## src/rtl/prio_enc_pkg.sv

```systemverilog
// Shared defaults for the priority encoder: request width and encoded index width.
package prio_enc_pkg;
    localparam int PE_WIDTH = 8;
    localparam int PE_OUT_W = $clog2(PE_WIDTH);
endpackage

```

## src/rtl/prio_enc_core.sv

```systemverilog
// Combinational search for the most significant set bit of a request vector.
module prio_enc_core
    import prio_enc_pkg::*;
#(
    parameter int WIDTH = PE_WIDTH,
    parameter int OUT_W = PE_OUT_W
) (
    input  logic [WIDTH-1:0] req_i,
    output logic [OUT_W-1:0] idx_o,
    output logic             any_o
);
    // Ascending scan: the last set bit seen is the highest, so lower bits never win.
    always_comb begin
        idx_o = '0;
        for (int i = 0; i < WIDTH; i++) begin
            if (req_i[i]) begin
                idx_o = OUT_W'(i);
            end
        end
    end

    assign any_o = |req_i;
endmodule

```

## src/rtl/priority_encode.sv

```systemverilog
// Registered priority encoder: captures the index of the highest set request bit when enabled.
module priority_encode
    import prio_enc_pkg::*;
#(
    parameter int WIDTH = PE_WIDTH,
    parameter int OUT_W = PE_OUT_W
) (
    input  logic             clk,
    input  logic             rst,
    input  logic [WIDTH-1:0] in,
    input  logic             en,
    output logic [OUT_W-1:0] y,
    output logic             valid
);
    logic [OUT_W-1:0] core_idx;
    logic             core_any;
    logic [OUT_W-1:0] y_d, y_q;
    logic             valid_d, valid_q;

    prio_enc_core #(
        .WIDTH (WIDTH),
        .OUT_W (OUT_W)
    ) u_core (
        .req_i (in),
        .idx_o (core_idx),
        .any_o (core_any)
    );

    always_comb begin
        y_d     = y_q;
        valid_d = valid_q;
        if (en) begin
            y_d     = core_idx;
            valid_d = core_any;
        end
    end

    // Reset overrides enable and discards whatever request is present on that edge.
    always_ff @(posedge clk) begin
        if (rst) begin
            y_q     <= '0;
            valid_q <= 1'b0;
        end else begin
            y_q     <= y_d;
            valid_q <= valid_d;
        end
    end

    assign y     = y_q;
    assign valid = valid_q;
endmodule

```

## config.mk

```make
export PLATFORM = ihp-sg13g2
export DESIGN_NAME = priority_encode
export DESIGN_NICKNAME = d
export VERILOG_FILES = /design/src/rtl/prio_enc_pkg.sv /design/src/rtl/prio_enc_core.sv /design/src/rtl/priority_encode.sv
export SDC_FILE = /design/constraint.sdc
export NUM_CORES = 1
export LEC_CHECK = 0
export BUFFER_PORTS_ARGS = -buffer_cell sg13g2_buf_2
export CAP_MARGIN = 25
export CORE_AREA = 20 20 83 86
export CTS_BUF_LIST = sg13g2_buf_4 sg13g2_buf_8
export DETAILED_ROUTE_END_ITERATION = 10
export DIE_AREA = 0 0 103 106
export GPL_ROUTABILITY_DRIVEN = 0
export GPL_TIMING_DRIVEN = 0
export PLACE_DENSITY = 0.3
export SLEW_MARGIN = 20
export SYNTH_ARGS = -nofsm -noshare
export SYNTH_HDL_FRONTEND = slang
export SYNTH_SLANG_ARGS = --single-unit
export TNS_END_PERCENT = 1
```

## constraint.sdc

```tcl
create_clock -name clk -period 0.8 [get_ports clk]
set_clock_uncertainty 0.05 [all_clocks]
set_input_delay 0 -clock clk [delete_from_list [all_inputs] [get_ports clk]]
set_output_delay 0 -clock clk [all_outputs]
set_load 0.05 [all_outputs]
```

==> summary.md <==
| Metric | Value |
|---|---|
| Required time at the endpoint of the critical path | `770 ps` |
| Critical path launch point | `rst` |
| Unrepaired setup endpoints after global routing | `no` |
| Pins over their fanout limit | `0` |
| Critical path startpoint category | `primary input` |
| Number of instances in the synthesized netlist | `26` |
| DR iter-0 viols | `8` |
| Via count of the first global-routing pass | `240` |
| Number of storage elements in the synthesis netlist | `4` |
| Maximum achievable frequency | `1.75 GHz` |
| Post-DP HPWL | `948 um` |
| Power per cell area | `928 nW/um^2` |
| End of the critical path | `y[1]$_SDFFE_PP0P_` |
| Hold crit path type | `primary input to register` |
| Outcome | `completed` |
| Area growth from synthesis to final layout | `53.0%` |
| Finish-stage setup viols | `0` |
| Largest voltage drop on the vdd net | `5.07 mV` |
| Net count, final | `60` |
| Slew of the pin with the lowest slew margin | `145 ps` |
| Ports placed on the boundary | `15` |
| Number of antenna cells inserted | `0` |
| Critical Path Fanout Max | `4` |
| Most common cell after layout, fill and taps aside | `buf_2` |
| DRC viols | `0` |
| Setup CP Type | `primary input to register` |
| Antenna violation net count after detailed routing | `0` |
| Gr ovfl total | `0` |
| Horiz. Die Dim | `103 um` |
| Clock Latency Late Sink | `150 ps` |
| CTS tree | `done` |
| Maximum buffer depth of the clock tree | `2` |
| Die footprint | `10900 sq um` |
| Count of synthesis-stage warnings from yosys | `1` |
| Max-cap viol count | `0` |
| Post-synth cell types | `12` |
| Routed wire per std cell | `21.7 um` |
| Count of non-filler cells in the finished layout | `47` |
| CTS Sinks | `4` |
| Area of the placeable core | `3770 sq um` |
| Setup Fix Bufs, Post-CTS | `0` |
| Terminus of the critical flop-to-flop path | `valid$_SDFFE_PP0P_` |
| Setup total negative slack | `0 ps` |
| Final-report hold violation count | `0` |
| CTS hold repair buffers | `1` |
| Row cnt | `16` |
| Hold Crit Start | `en` |
| Count of input and output buffers | `14` |
| Maximum number of pins on one net before global-route repair | `6` |
| Post-cts sizing count | `0` |
| Placed cell areas | `543 sq um` |
| Number of antenna violations at the first check in global routing | `0` |
| Critical path endpoint category | `register` |
| Path depth of the worst reg2reg path | `2` |
| Number of buffers created by CTS | `3` |
| Mean number of vias per cell | `4.64` |
| Die Span Y | `106 um` |
| Maximum level of the CTS H-tree | `1` |
| Final critical delay including setup and external delays | `572 ps` |
| Average size of a mapped cell | `15.1 sq um` |
| Crit Reg-Reg Startpoint | `valid$_SDFFE_PP0P_` |
| Wire length of the first global-routing pass | `1.61 mm` |
| Final worst path period share | `71.5%` |
| Crit path arrival time | `550 ps` |
| Worst slew margin relative to its limit | `94.2%` |
| Clock root buffer | `buf_4` |
| Most frequent cells in the layout | `buf_2 (14), nor2_1 (8), nor3_1 (4), dfrbpq_1 (4), tiehi (4)` |
| Total wire length | `1.02 mm` |
| Clock-pin slew on the worst setup and hold paths | `30 ps` |
| Netlist area before placement | `394 sq um` |
| Effective utilization at floorplan | `10.4%` |
| Overall routing resource usage | `1.52%` |
| Total placed cells including tap cells | `43` |
| Number of iterations in the first detailed-routing pass | `2` |
| Final worst hold slack | `13.9 ps` |
| Sequential share of the synthesized area | `49.8%` |
| Leakage power of the design | `0.197 uW` |
| Total non-filler cell area in the finished layout | `602 sq um` |
| Reg2reg setup slack | `340 ps` |
| Max-slew violation total from the final report | `0` |
| Tap cells | `0` |
| Proportion of layout cells with a drive suffix above 1 | `38.3%` |
| Number of inserted filler cells in the final layout | `292` |
| Number of vias in the routed layout | `218` |
==> critical path: stages <==
cell	delay, ps
dlygate4sd3_1	360
buf_2	90
nor3_1	90
==> cells in the mapped netlist (all sizes together) <==
master	instances	share of area, %
nand2b	1	2.3
a221oi	1	3.7
nor3	4	9.2
dfrbpq	4	50
o21ai	1	2.3
nor4	2	8.3
nor2	8	15
tiehi	1	1.8
a21oi	1	2.3
nand4	1	2.8
inv	2	2.8
==> stage by stage <==
step	power, uW	util [%]	worst slack [ps]
final	559	16.0	228
after global routing	585	16.0	203
after CTS	565	16.0	220
after detailed placement	372	14.4	154
after global placement	373	14.4	151
after floorplan	332	-	173
==> worst min path at each step <==
stage	end	slack, ps	cells after the start
floorplan	valid$_SDFFE_PP0P_	6	1
global placement	y[2]$_SDFFE_PP0P_	110	2
detailed placement	y[2]$_SDFFE_PP0P_	110	2
CTS	y[1]$_SDFFE_PP0P_	10	3
global route	y[1]$_SDFFE_PP0P_	10	3
finish	y[0]$_SDFFE_PP0P_	10	3
==> report_power, final <==
part,switching [uW],internal (uW)
Sequential,4.16,285
Combinational,50.2,32.2
Clock,51.2,136
==> kinds of logic (layout without fill, tap and decap cells) <==
kind of cell	count (synthesis)	after routing	synth area share (%)
buf+inv	2	20	2.76
compound gates	3	3	8.29
other cells	1	4	1.84
simple gates	16	16	37.3
flops	4	4	49.8
==> area by class of cell <==
cell class / instances / area (sq um) / area share, %
clock buffers: 3 / 43.5 / 7.23
flip-flops and latches: 4 / 196 / 32.5
inverters: 2 / 10.9 / 1.81
tie cells: 4 / 29.0 / 4.82
repair buffers: 15 / 143 / 23.8
multi-input cells: 19 / 180 / 29.8
==> sequential cells by signal (all words and copies together), names as in the netlist <==
name,cells
valid,1
y,3
==> metal layers <==
layer   track usage (%)  share of wire, %  routed length [um]  up-vias
Metal1                -                 -                   -      134
Metal2             3.82                60                 612       84
Metal3             2.47                40                 410        0
Metal4                0                 0                   0        0
Metal5                0                 0                   0        -
Power figures use the tool's default switching activity.
